===== config.mk =====
export PLATFORM = ihp-sg13g2
export DESIGN_NAME = inert_seq
export DESIGN_NICKNAME = d
export VERILOG_FILES = /design/src/rtl/inert_seq.sv
export SDC_FILE = /design/constraint.sdc
export NUM_CORES = 1
export LEC_CHECK = 0
export BUFFER_PORTS_ARGS = -buffer_cell sg13g2_buf_4
export CORE_AREA = 30 30 224 227
export CTS_CLUSTER_SIZE = 4
export DETAILED_ROUTE_END_ITERATION = 6
export DIE_AREA = 0 0 254 257
export GPL_TIMING_DRIVEN = 0
export PLACE_DENSITY_LB_ADDON = 0.2
export REMOVE_ABC_BUFFERS = 1
export SYNTH_ARGS = -nofsm -noshare
export SYNTH_HDL_FRONTEND = slang
export SYNTH_SLANG_ARGS = --single-unit

===== constraint.sdc =====
create_clock -name clk -period 1.53 [get_ports clk]
set_input_delay 0.459 -clock clk [delete_from_list [all_inputs] [get_ports clk]]
set_output_delay 0.459 -clock clk [all_outputs]
set_load 0.01 [all_outputs]

===== src/rtl/inert_seq.sv =====
// SPI inertial-sensor sequencer: power-up wait, programmable configuration writes,
// then per-INT burst read of NUM_CH 16-bit channels published atomically on vld.
module inert_seq #(
    parameter int unsigned            NUM_CH    = 5,
    parameter int unsigned            NUM_INIT  = 4,
    parameter logic [NUM_INIT*16-1:0] INIT_CMDS = {16'h0D02, 16'h1062, 16'h1162, 16'h1460},
    parameter logic [7:0]             BASE_ADDR = 8'hA2,
    parameter int unsigned            TMR_W     = 16,
    parameter int unsigned            TO_W      = 20
) (
    input  logic                   clk,
    input  logic                   rst,
    input  logic                   INT,
    input  logic                   reinit,
    input  logic                   done,
    input  logic [7:0]             rd_data,
    output logic                   wrt,
    output logic [15:0]            cmd,
    output logic [NUM_CH*16-1:0]   data,
    output logic                   vld,
    output logic                   init_done,
    output logic                   timeout
);

    localparam int unsigned IDX_W = 4;
    localparam logic [IDX_W-1:0] LAST_INIT = IDX_W'(NUM_INIT - 1);
    localparam logic [IDX_W-1:0] LAST_BYTE = IDX_W'(2 * NUM_CH - 1);

    typedef enum logic [2:0] {
        WAIT_PWR  = 3'd0,
        INIT_WR   = 3'd1,
        INIT_BUSY = 3'd2,
        IDLE      = 3'd3,
        RD_BUSY   = 3'd4
    } state_t;

    // Entry 0 of the write list sits in the MSBs.
    function automatic logic [15:0] init_cmd(input logic [IDX_W-1:0] idx);
        logic [15:0] c;
        c = 16'h0000;
        for (int j = 0; j < int'(NUM_INIT); j++) begin
            c = (idx == IDX_W'(j)) ? INIT_CMDS[(int'(NUM_INIT) - 1 - j)*16 +: 16] : c;
        end
        return c;
    endfunction

    // Byte b lands at bits [8b+7:8b], so even bytes are channel lows and odd bytes highs.
    function automatic logic [NUM_CH*16-1:0] put_byte(input logic [NUM_CH*16-1:0] s,
                                                      input logic [IDX_W-1:0]    idx,
                                                      input logic [7:0]          v);
        logic [NUM_CH*16-1:0] r;
        r = s;
        for (int k = 0; k < 2 * int'(NUM_CH); k++) begin
            r[8*k +: 8] = (idx == IDX_W'(k)) ? v : s[8*k +: 8];
        end
        return r;
    endfunction

    state_t                 state_q,       state_d;
    logic [TMR_W-1:0]       tmr_q,         tmr_d;
    logic [TO_W-1:0]        wdog_q,        wdog_d;
    logic [IDX_W-1:0]       init_idx_q,    init_idx_d;
    logic [IDX_W-1:0]       byte_idx_q,    byte_idx_d;
    logic [NUM_CH*16-1:0]   stage_q,       stage_d;
    logic [NUM_CH*16-1:0]   data_q,        data_d;
    logic                   vld_q,         vld_d;
    logic                   init_done_q,   init_done_d;
    logic                   timeout_q,     timeout_d;
    logic                   reinit_pend_q, reinit_pend_d;
    logic                   int_meta_q;
    logic                   int_s_q;

    logic                   reinit_now_s;
    logic                   do_reinit_s;
    logic                   wrt_s;
    logic [15:0]            cmd_s;
    logic [7:0]             rd_addr_s;

    assign reinit_now_s = reinit_pend_q | reinit;
    assign rd_addr_s    = BASE_ADDR + {{(8-IDX_W){1'b0}}, byte_idx_q};

    // Two-flop synchroniser for the asynchronous data-ready level.
    always_ff @(posedge clk) begin
        if (rst) begin
            int_meta_q <= 1'b0;
            int_s_q    <= 1'b0;
        end else begin
            int_meta_q <= INT;
            int_s_q    <= int_meta_q;
        end
    end

    // Next-state, transaction issue and frame assembly.
    always_comb begin
        state_d       = state_q;
        tmr_d         = tmr_q;
        wdog_d        = {TO_W{1'b0}};
        init_idx_d    = init_idx_q;
        byte_idx_d    = byte_idx_q;
        stage_d       = stage_q;
        data_d        = data_q;
        vld_d         = 1'b0;
        init_done_d   = init_done_q;
        timeout_d     = timeout_q;
        reinit_pend_d = reinit_now_s;
        do_reinit_s   = 1'b0;
        wrt_s         = 1'b0;
        cmd_s         = init_cmd({IDX_W{1'b0}});

        case (state_q)
            WAIT_PWR: begin
                cmd_s = init_cmd({IDX_W{1'b0}});
                if (reinit_now_s) begin
                    do_reinit_s = 1'b1;
                end else if (&tmr_q) begin
                    wrt_s      = 1'b1;
                    tmr_d      = {TMR_W{1'b0}};
                    init_idx_d = {IDX_W{1'b0}};
                    state_d    = INIT_BUSY;
                end else begin
                    tmr_d = tmr_q + TMR_W'(1);
                end
            end

            INIT_BUSY: begin
                cmd_s = init_cmd(init_idx_q);
                if (done) begin
                    if (reinit_now_s) begin
                        do_reinit_s = 1'b1;
                    end else if (init_idx_q < LAST_INIT) begin
                        wrt_s      = 1'b1;
                        cmd_s      = init_cmd(init_idx_q + IDX_W'(1));
                        init_idx_d = init_idx_q + IDX_W'(1);
                    end else begin
                        init_done_d = 1'b1;
                        state_d     = IDLE;
                    end
                end else begin
                    state_d = INIT_BUSY;
                end
            end

            IDLE: begin
                cmd_s     = {BASE_ADDR, 8'h00};
                wdog_d    = wdog_q + TO_W'(1);
                timeout_d = timeout_q | (&wdog_q);
                if (reinit_now_s) begin
                    do_reinit_s = 1'b1;
                end else if (int_s_q) begin
                    wrt_s      = 1'b1;
                    byte_idx_d = {IDX_W{1'b0}};
                    state_d    = RD_BUSY;
                end else begin
                    state_d = IDLE;
                end
            end

            RD_BUSY: begin
                cmd_s = {rd_addr_s, 8'h00};
                if (done) begin
                    stage_d = put_byte(stage_q, byte_idx_q, rd_data);
                    if (byte_idx_q < LAST_BYTE) begin
                        if (reinit_now_s) begin
                            do_reinit_s = 1'b1;
                        end else begin
                            wrt_s      = 1'b1;
                            cmd_s      = {rd_addr_s + 8'h01, 8'h00};
                            byte_idx_d = byte_idx_q + IDX_W'(1);
                        end
                    end else begin
                        // A re-init landing on the last byte still publishes the frame.
                        data_d = stage_d;
                        vld_d  = 1'b1;
                        if (reinit_now_s) begin
                            do_reinit_s = 1'b1;
                        end else begin
                            state_d = IDLE;
                        end
                    end
                end else begin
                    stage_d = stage_q;
                end
            end

            INIT_WR: begin
                do_reinit_s = 1'b1;
            end

            default: begin
                do_reinit_s = 1'b1;
            end
        endcase

        state_d       = do_reinit_s ? WAIT_PWR           : state_d;
        tmr_d         = do_reinit_s ? {TMR_W{1'b0}}      : tmr_d;
        wdog_d        = do_reinit_s ? {TO_W{1'b0}}       : wdog_d;
        init_idx_d    = do_reinit_s ? {IDX_W{1'b0}}      : init_idx_d;
        byte_idx_d    = do_reinit_s ? {IDX_W{1'b0}}      : byte_idx_d;
        init_done_d   = do_reinit_s ? 1'b0               : init_done_d;
        timeout_d     = do_reinit_s ? 1'b0               : timeout_d;
        reinit_pend_d = do_reinit_s ? 1'b0               : reinit_pend_d;
    end

    // Sequencer state and published-frame registers.
    always_ff @(posedge clk) begin
        if (rst) begin
            state_q       <= WAIT_PWR;
            tmr_q         <= {TMR_W{1'b0}};
            wdog_q        <= {TO_W{1'b0}};
            init_idx_q    <= {IDX_W{1'b0}};
            byte_idx_q    <= {IDX_W{1'b0}};
            stage_q       <= {(NUM_CH*16){1'b0}};
            data_q        <= {(NUM_CH*16){1'b0}};
            vld_q         <= 1'b0;
            init_done_q   <= 1'b0;
            timeout_q     <= 1'b0;
            reinit_pend_q <= 1'b0;
        end else begin
            state_q       <= state_d;
            tmr_q         <= tmr_d;
            wdog_q        <= wdog_d;
            init_idx_q    <= init_idx_d;
            byte_idx_q    <= byte_idx_d;
            stage_q       <= stage_d;
            data_q        <= data_d;
            vld_q         <= vld_d;
            init_done_q   <= init_done_d;
            timeout_q     <= timeout_d;
            reinit_pend_q <= reinit_pend_d;
        end
    end

    assign wrt       = wrt_s;
    assign cmd       = cmd_s;
    assign data      = data_q;
    assign vld       = vld_q;
    assign init_done = init_done_q;
    assign timeout   = timeout_q;

endmodule


===== ihp-sg13g2_excerpts/config.mk =====
# Excerpt of ihp-sg13g2/config.mk
# A value set with ?= is a default, which the design's own settings replace.
export DONT_USE_CELLS += \
sg13g2_lgcp_1 \
sg13g2_sighold \
sg13g2_slgcp_1 \
sg13g2_dfrbp_2
export MIN_ROUTING_LAYER    ?= Metal2
export MAX_ROUTING_LAYER    ?= Metal5

===== ihp-sg13g2_excerpts/tech.lef =====
# Excerpt of ihp-sg13g2/lef/sg13g2_tech.lef
LAYER Metal1
  TYPE ROUTING ;
  DIRECTION HORIZONTAL ;
  PITCH 0.42 ;
  WIDTH 0.16 ;
END Metal1
LAYER Metal2
  TYPE ROUTING ;
  DIRECTION VERTICAL ;
  PITCH 0.48 ;
  WIDTH 0.20 ;
END Metal2
LAYER Metal3
  TYPE ROUTING ;
  DIRECTION HORIZONTAL ;
  PITCH 0.42 ;
  WIDTH 0.20 ;
END Metal3
LAYER Metal4
  TYPE ROUTING ;
  DIRECTION VERTICAL ;
  PITCH 0.48 ;
  WIDTH 0.20 ;
END Metal4
LAYER Metal5
  TYPE ROUTING ;
  DIRECTION HORIZONTAL ;
  PITCH 0.42 ;
  WIDTH 0.20 ;
END Metal5
# Excerpt of ihp-sg13g2/lef/sg13g2_stdcell.lef
SITE CoreSite
  CLASS CORE ;
  SIZE 0.48 BY 3.78 ;
END CoreSite

===== ihp-sg13g2_excerpts/setRC.tcl =====
# Excerpt of ihp-sg13g2/setRC.tcl
# kohm/um and pF/um, for estimates until the routed wires are extracted.
set_layer_rc -layer Metal2 -resistance 2.53519E-03 -capacitance 1.69121E-04
set_layer_rc -layer Metal3 -resistance 1.54329E-03 -capacitance 1.82832E-04
set_layer_rc -layer Metal4 -resistance 6.31424E-04 -capacitance 1.66454E-04
set_layer_rc -layer Metal5 -resistance 6.84051E-04 -capacitance 8.57431E-05
set_wire_rc -signal -resistance 2.07259E-03 -capacitance 1.73072E-04
set_wire_rc -clock -resistance 2.48603E-03 -capacitance 1.44812E-04

===== ihp-sg13g2_excerpts/cells.lib =====
/* Excerpt of the cell library that the flow read, with its values unchanged. Cells: for some kinds
   of gate, the type with the most total area after synthesis. It also covers part of the worst
   setup path after synthesis. Delay tables are given for some arcs of that path. Everything else is
   left out. */
/* ihp-sg13g2/lib/sg13g2_stdcell_typ_1p20V_25C.lib */
library (sg13g2_stdcell_typ_1p20V_25C) {
  delay_model : table_lookup;
  capacitive_load_unit (1,pf);
  leakage_power_unit : "1pW";
  time_unit : "1ns";
  voltage_unit : "1V";
  nom_temperature : 25;
  nom_voltage : 1.2;
  operating_conditions (sg13g2_stdcell_typ_1p20V_25C) {
    process : 1;
    temperature : 25;
    voltage : 1.2;
  }
  lu_table_template (TIMING_DELAY_7x7ds1) {
    variable_1 : input_net_transition;
    variable_2 : total_output_net_capacitance;
  }
  cell (sg13g2_dfrbpq_1) {
    area : 48.9888;
    cell_leakage_power : 510.516;
    pin (Q) {
      direction : "output";
      function : "IQ";
    }
    pin (CLK) {
      direction : "input";
      capacitance : 0.00276968;
      rise_capacitance : 0.00296935;
      fall_capacitance : 0.00253673;
    }
    pin (D) {
      direction : "input";
      capacitance : 0.00141962;
      rise_capacitance : 0.00140953;
      fall_capacitance : 0.00142972;
    }
    pin (RESET_B) {
      direction : "input";
      capacitance : 0.00508666;
      rise_capacitance : 0.00509659;
      fall_capacitance : 0.00507838;
    }
    ff (IQ,IQN) {
      clear : "RESET_B'";
      clocked_on : "CLK";
      next_state : "D";
    }
  }
  cell (sg13g2_nand2_1) {
    area : 7.2576;
    cell_leakage_power : 81.2456;
    pin (Y) {
      direction : "output";
      function : "!(A*B)";
    }
    pin (A) {
      direction : "input";
      capacitance : 0.00288593;
      rise_capacitance : 0.00292764;
      fall_capacitance : 0.00284422;
    }
    pin (B) {
      direction : "input";
      capacitance : 0.00297812;
      rise_capacitance : 0.00309603;
      fall_capacitance : 0.0028602;
    }
  }
  cell (sg13g2_nor2_1) {
    area : 7.2576;
    cell_leakage_power : 82.9235;
    pin (Y) {
      direction : "output";
      function : "!(A+B)";
    }
    pin (A) {
      direction : "input";
      capacitance : 0.00304068;
      rise_capacitance : 0.00301218;
      fall_capacitance : 0.00306918;
    }
    pin (B) {
      direction : "input";
      capacitance : 0.00291906;
      rise_capacitance : 0.00299277;
      fall_capacitance : 0.00284534;
    }
  }
  cell (sg13g2_nor2_2) {
    area : 10.8864;
    pin (Y) {
      direction : "output";
      function : "!(A+B)";
      timing () {
        related_pin : "B";
        timing_sense : negative_unate;
        timing_type : combinational;
        cell_rise (TIMING_DELAY_7x7ds1) {
          index_1 ("0.0186, 0.0966, 0.174, 0.3294, 0.6408, 1.263, 2.5074");
          index_2 ("0.001, 0.0234, 0.039, 0.0648, 0.108, 0.18, 0.3");
          values ( \
            "0.0310609, 0.0993172, 0.144975, 0.219761, 0.344584, 0.552478, 0.899323", \
            "0.0515849, 0.133242, 0.179925, 0.255235, 0.380412, 0.588677, 0.935714", \
            "0.062146, 0.161613, 0.212425, 0.289809, 0.415365, 0.623506, 0.970105", \
            "0.0767924, 0.204997, 0.266687, 0.354271, 0.486423, 0.696637, 1.04305", \
            "0.0960221, 0.26652, 0.346924, 0.456857, 0.612191, 0.839146, 1.19266", \
            "0.121341, 0.34647, 0.454533, 0.599503, 0.797765, 1.07213, 1.46405", \
            "0.153764, 0.45101, 0.594452, 0.790402, 1.05603, 1.41106, 1.90204" \
          );
        }
      }
    }
    pin (A) {
      direction : "input";
      capacitance : 0.00580332;
      rise_capacitance : 0.0057576;
      fall_capacitance : 0.00584904;
    }
    pin (B) {
      direction : "input";
      capacitance : 0.00560432;
      rise_capacitance : 0.00575112;
      fall_capacitance : 0.00545751;
    }
  }
  cell (sg13g2_o21ai_1) {
    area : 9.072;
    pin (Y) {
      direction : "output";
      function : "!((A1+A2)*B1)";
      timing () {
        related_pin : "A2";
        timing_sense : negative_unate;
        timing_type : combinational;
        cell_rise (TIMING_DELAY_7x7ds1) {
          index_1 ("0.0186, 0.0966, 0.174, 0.3294, 0.6408, 1.263, 2.5074");
          index_2 ("0.001, 0.0234, 0.039, 0.0648, 0.108, 0.18, 0.3");
          values ( \
            "0.0584838, 0.216364, 0.323736, 0.501108, 0.797254, 1.29094, 2.11355", \
            "0.0878974, 0.251992, 0.359716, 0.537206, 0.834034, 1.32767, 2.1505", \
            "0.108542, 0.286795, 0.394957, 0.572486, 0.869307, 1.3633, 2.186", \
            "0.138326, 0.351492, 0.466028, 0.646014, 0.942668, 1.43697, 2.25916", \
            "0.182284, 0.454787, 0.590403, 0.787454, 1.09313, 1.58775, 2.4096", \
            "0.246029, 0.602823, 0.773941, 1.01491, 1.36082, 1.8818, 2.7062", \
            "0.341258, 0.812032, 1.03885, 1.34698, 1.78162, 2.39048, 3.28783" \
          );
        }
      }
    }
    pin (A1) {
      direction : "input";
      capacitance : 0.00337155;
      rise_capacitance : 0.00346418;
      fall_capacitance : 0.00327892;
    }
    pin (A2) {
      direction : "input";
      capacitance : 0.0033406;
      rise_capacitance : 0.00352754;
      fall_capacitance : 0.00315366;
    }
    pin (B1) {
      direction : "input";
      capacitance : 0.00320963;
      rise_capacitance : 0.00329962;
      fall_capacitance : 0.00311964;
    }
  }
}

# After elaboration in Yosys (flattened, before gate mapping)
# Cells that the tools add are included.
[word_totals] ramBits=0 regBits=213 latch_bits=0 in_bits=13 memories=0 elab_cells=145 rom_bits=0 output_inout_bits=100
[classes] shifts=0 reduce_logical=21 div=0 n_addsub=6 n_mux=64 bitwise=8 n_lt_le_gt_ge=2 n_eq_ne=31 multipliers=0
[ops] cell="2-to-1 mux 13 bit" n=9
[ops] cell="2-to-1 mux 8 bit" n=10
[ops] cell="2-to-1 mux 16 bit" n=4
[ops] cell="case mux 16 bit (3 select lines)" n=1
[ops] cell="2-to-1 mux 4 bit" n=10
[ops] cell="2-to-1 mux 3 bit" n=10
[ops] cell="equality test 4 x 2 -> 1 bit (second input constant)" n=6
[ops] cell="2-to-1 mux 12 bit" n=2
[ops] cell="inequality test 2 bit (second input constant)" n=11
[ops] cell="adder 20 x 1 -> 20 bit (second input constant)" n=1
[ops] cell="AND reduction 20 bit" n=1
[ops] cell="adder 16 x 1 -> 16 bit (second input constant)" n=1
[ops] cell="equality test 4 x 3 -> 1 bit (second input constant)" n=4
[ops] cell="case mux 4 bit (2 select lines)" n=2
[ops] cell="AND reduction 16 bit" n=1
[ops] cell="2-to-1 mux 1 bit" n=13
[ops] cell="equality test 4 x 1 -> 1 bit (second input constant)" n=3
[ops] cell="zero test 4 bit" n=3
[ops] cell="case mux 3 bit (4 select lines)" n=1
[ops] cell="AND reduction 6 bit" n=2
[ops] cell="AND reduction 9 bit" n=1
[ops] cell="adder 4 x 1 -> 4 bit (second input constant)" n=2
[ops] cell="adder 8 x 1 -> 8 bit (second input constant)" n=1
[ops] cell="adder 8 x 4 -> 8 bit (first input constant)" n=1
[ops] cell="other kinds (18)" n=32

# Longest topological paths before layout
[logic_depth] word_depth=10 depth_mapped=9 ltp_nobuf=5

# Worst setup path before layout
# Ideal clock, no wire load.
[synth_timing] path_type="input port to output port" from="in reinit" to="out cmd[9]" setup_slack_ns=-0.029 required_ns=1.071 arrival_ns=1.100 n_path_buf=1 stages=6 cell_sequence="nor2_2 and2_1 buf_1 nand2_1 xnor2_1 o21ai_1"
[synth_via] elab_chain_len=5 word_cells_on_any_way=7 cone_classes="6 x mux; 1 x bitwise"
[synth_lines] item="start, declared" line_no="14" text="input logic reinit,"
[synth_lines] item="OR 1 bit (*)" line_no="79" text="assign reinit_now_s = reinit_pend_q | reinit;"
[synth_lines] item="2-to-1 mux 16 bit" line_no="163" text="if (reinit_now_s) begin"
[synth_lines] item="2-to-1 mux 16 bit" line_no="162" text="if (byte_idx_q < LAST_BYTE) begin"
[synth_lines] item="2-to-1 mux 16 bit" line_no="160" text="if (done) begin"
[synth_lines] item="case mux 16 bit (3 select lines) (*)" line_no="110" text="case (state_q)"
[synth_lines] item="end, declared" line_no="18" text="output logic [15:0] cmd,"
# Every way passes the cells marked *; elsewhere a longest branch is shown, timed or not.

# Worst setup path in the final report
[layout_timing] from="reg state_q[0]" to="out cmd[8]"
[layout_via] elab_chain_len=2 word_cells_on_any_way=4 cone_classes="3 x eq/ne; 1 x mux"
[layout_lines] item="start, declared" line_no="59" text="state_t state_q, state_d;"
[layout_lines] item="start signal, assigned" line_no="219" text="state_q <= state_d;"
[layout_lines] item="equality test 3 bit / equality test 3 x 2 -> 1 bit (equally long branches)" line_no="110"
[layout_lines] item="case mux 16 bit (3 select lines) (*)" line_no="110"
# Marked as above.

# Cells and area after synthesis, for the excerpt's cell types
[synth_cells_by_type] cell="dfrbpq_1" n=213 area_um2=10434.6
[synth_cells_by_type] cell="nand2_1" n=216 area_um2=1567.6
[synth_cells_by_type] cell="nor2_1" n=177 area_um2=1284.6
[synth_cells_by_type] cell="o21ai_1" n=21 area_um2=190.5
[synth_cells_by_type] cell="nor2_2" n=10 area_um2=108.9
[synth_cells_by_type] cell="types not in the excerpt (37)" n=526 area_um2=6070.9
[synth_cells_by_type] cell="all cells" n=1163 area_um2=19657.1

# Slew, load and delay along the worst setup path after synthesis
# Ideal clock, no wire load.
[synth_path_start] path_type="input port to output port" port_arrival_ns=0.4590
[synth_path_arcs] cell="nor2_2" arc="B to Y" edges="fall to rise" input_transition_ns=0.0000 output_load_pF=0.0218 arc_delay_ns=0.0864
[synth_path_arcs] cell="and2_1" arc="B to X" edges="rise to rise" input_transition_ns=0.1070 output_load_pF=0.0023 arc_delay_ns=0.1086
[synth_path_arcs] cell="buf_1" arc="A to X" edges="rise to rise" input_transition_ns=0.0258 output_load_pF=0.0243 arc_delay_ns=0.1210
[synth_path_arcs] cell="nand2_1" arc="A to Y" edges="rise to fall" input_transition_ns=0.1073 output_load_pF=0.0081 arc_delay_ns=0.0915
[synth_path_arcs] cell="xnor2_1" arc="B to Y" edges="fall to fall" input_transition_ns=0.0718 output_load_pF=0.0032 arc_delay_ns=0.1027
[synth_path_arcs] cell="o21ai_1" arc="A2 to Y" edges="fall to rise" input_transition_ns=0.0412 output_load_pF=0.0100 arc_delay_ns=0.1312
[synth_capture] arrival_ns=1.1004 required_ns=1.0710 setup_slack_ns=-0.0294

==> results_dict.tcl <==
set metrics [dict create \
    end_kind "output port" \
    wirelength_microns 42940 \
    start_kind "flop" \
    top_layer_used "Metal5" \
    ir_worst_vdd_mv 17.62 \
    violations "negative setup slack" \
    place.gp.congestion 0.5035 \
    min_period_ns 1.906 \
    cp_max_fo 4 \
    finish.utilization 0.6883 \
    grt_pass1_vias 9314 \
    core-area_sq_mm 0.03802 \
    worstHoldPathType "reg -> reg" \
    areaGrowthSynthToFinish_pct 33.13 \
    required_ns 1.07 \
    die_x_microns 254 \
    reg2regPathDepth 16 \
    dp_hpwl_microns 30020 \
    postRouteAntennaNets 0 \
    fin_worst_skew_ns 0.01267 \
    dr_wl_metal3_microns 17510 \
    wl_metal4_microns 1909 \
    diodes 0 \
    yosysWarnings 1 \
    cts_max_path_buffers 3 \
    viasPerCell 5.697 \
    post_synth_inst_count 1163 \
    drtIter0Drc 570 \
    synth_top_cell_by_area "dfrbpq_1" \
    status "finished, violations left" \
    final_common_cell "tiehi" \
    yosysTopAreaCellShare 0.5308 \
    clock_sinks 213 \
    htreeDepth 3 \
    start_util 0.5170 \
    wl_metal2_microns 23500 \
    antenna_found_initial 0 \
    worst_slack_ns -0.3764 \
    rows 52 \
    slew_headroom 0.8787 \
    drv_fanout 0 \
    critPathKind "reg -> out" \
    hold_viol 0 \
    powerDensity_mw_per_mm2 599.9 \
    well_tap_count 0 \
    num_vias 9235 \
    root_buffer "buf_8" \
    report.final.slew_viol_count 0 \
    synth_area_leaders "dfrbpq_1, nand2_1, nor2_1, mux2_1, a21oi_1" \
    die_area_sq_mm 0.06528 \
    cp_data_arrival_time_ns 1.45 \
    nets 1632 \
    worstSkewPairLatency_ns 0.33 \
    timing.final.crit_share 1.246 \
    tritoncts "built" \
    firstDrtPassIters 4 \
    grt_pass1_wl_microns 65280 \
    grt_overflow 0 \
    tightest_slew_ns 0.3041 \
    setup_tns_ns -3.536 \
    synth_area_sq_mm 0.01966 \
    drive_gt1_frac 0.1838 \
    routedWlPerCell_microns 26.49 \
    mostFrequentLayoutCells "tiehi, nand2_1, dfrbpq_1" \
    pre_cts_ws_ns -0.7749 \
    hold_depth 1 \
    ioPinCount 113 \
    fin_cells 1621 \
    cts_hold_buffers 0 \
    rsz0062_at_grt "yes" \
    fp.dieH_microns 257 \
    final-setup-viol-count 15 \
    ys_seq_area_frac 0.5308 \
    cts_buffers 63 \
    track_usage 0.08498 \
    cap_violations 0 \
    grt_max_degree 9 \
    io_buffers 106 \
    path_clk_slew_ns 0.02 \
    place_inst 1483 \
    leakagePower_nw 934.1 \
    syn_avg_cell_area_sq_um 16.90 \
    synth-seq-cells 213 \
    drc 0 \
    fmax_ghz 0.5246 \
    yosysUniqueCellTypes 42 \
]
[worst paths after layout]
check                  start            end  slack, ns
setup reg to reg  state_q[2]  byte_idx_q[2]      -0.15
hold reg to reg   int_meta_q        int_s_q       0.25
setup / recovery  state_q[0]         cmd[8]      -0.38
hold / removal    int_meta_q        int_s_q       0.25
[cell type report]
type	count	area, sq um
timing repair buffer	285	3329
multi-input combinational	828	7976
clock buffer	65	2752
tie	219	1589
clock inverter	2	12.70
sequential	213	10450
fill	1764	11850
inverter	9	61.69
[cells in the mapped netlist]
cell type and number:
buf_16 1, nand2_2 5, nor2b_2 3, nor3_2 2, buf_2 19, and4_1 4, dfrbpq_1 213, buf_1 53
buf_8 18, or3_1 2, nor2_1 177, tielo 1, a221oi_1 2, xor2_1 26, nand3b_1 3, inv_1 8
nor2_2 10, tiehi 1, inv_2 1, and3_1 4, nor4_1 4, nor2b_1 7, nand2_1 216, a21o_2 1
o21ai_1 21, buf_4 20, and2_1 16, nand2b_1 4, nand3_1 23, a21oi_1 112, and3_2 2, nand4_1 14
or2_2 1, a21o_1 11, nor3_1 69, and4_2 1, nor4_2 1, or2_1 5, nand2b_2 2, mux2_1 66
a22oi_1 3, xnor2_1 11
[power breakdown]
group	switching (mW)	internal, mW
Combinational	0.211	0.0571
Sequential	0.00298	7.56
Clock	2.18	5.69
[kinds of logic (layout without fill, tap and decap cells)]
logic type | Yosys count | after routing | share of synthesized area
compound gates | 150 | 150 | 0.07236
xor+xnor | 37 | 37 | 0.02732
buf+inv | 120 | 361 | 0.06960
flops | 213 | 213 | 0.5308
mux | 66 | 66 | 0.06092
other cells | 2 | 219 | 0.0007384
simple gates | 575 | 575 | 0.2382
[metrics by stage]
| stage | power (mW) | hold slack (ns) | area, sq um |
|---|---|---|---|
| detailed placement | 7.857 | 0.2489 | 22240 |
| floorplan | 7.700 | 0.2432 | 19910 |
| finish | 15.70 | 0.2546 | 26170 |
| global route | 16.00 | 0.2551 | 26170 |
| CTS | 15.72 | 0.2548 | 25880 |
| global placement | 7.813 | 0.2504 | 21450 |
[timing repair]
action                                  4_1_cts  5_1_grt
resized for setup                            84       50
setup buffers                                68       24
pin swaps                                    19       20
endpoints found under the setup margin      135      150
[flip-flops by register name (all words and copies together), names as in the netlist, 3 cells and up]
| name | flops |
|---|---|
| byte_idx_q | 4 |
| stage_q | 80 |
| wdog_q | 20 |
| state_q | 3 |
| data | 80 |
| tmr_q | 16 |
| init_idx_q | 4 |
[worst max-delay path, cell delays in order, from the launching register on]
cell and delay (ns):
dfrbpq_2 0.19, buf_8 0.09, buf_16 0.07, inv_8 0.02, nand4_1 0.12, buf_2 0.13
o21ai_1 0.11, a22oi_1 0.11, o21ai_1 0.11, buf_4 0.16
[layer usage]
| metal | vias up | global-route usage |
|---|---|---|
| Metal1 | 4712 | - |
| Metal2 | 4226 | 0.2265 |
| Metal5 | - | 0 |
| Metal3 | 293 | 0.1229 |
| Metal4 | 4 | 0.002598 |
Power figures use the tool's default switching activity.
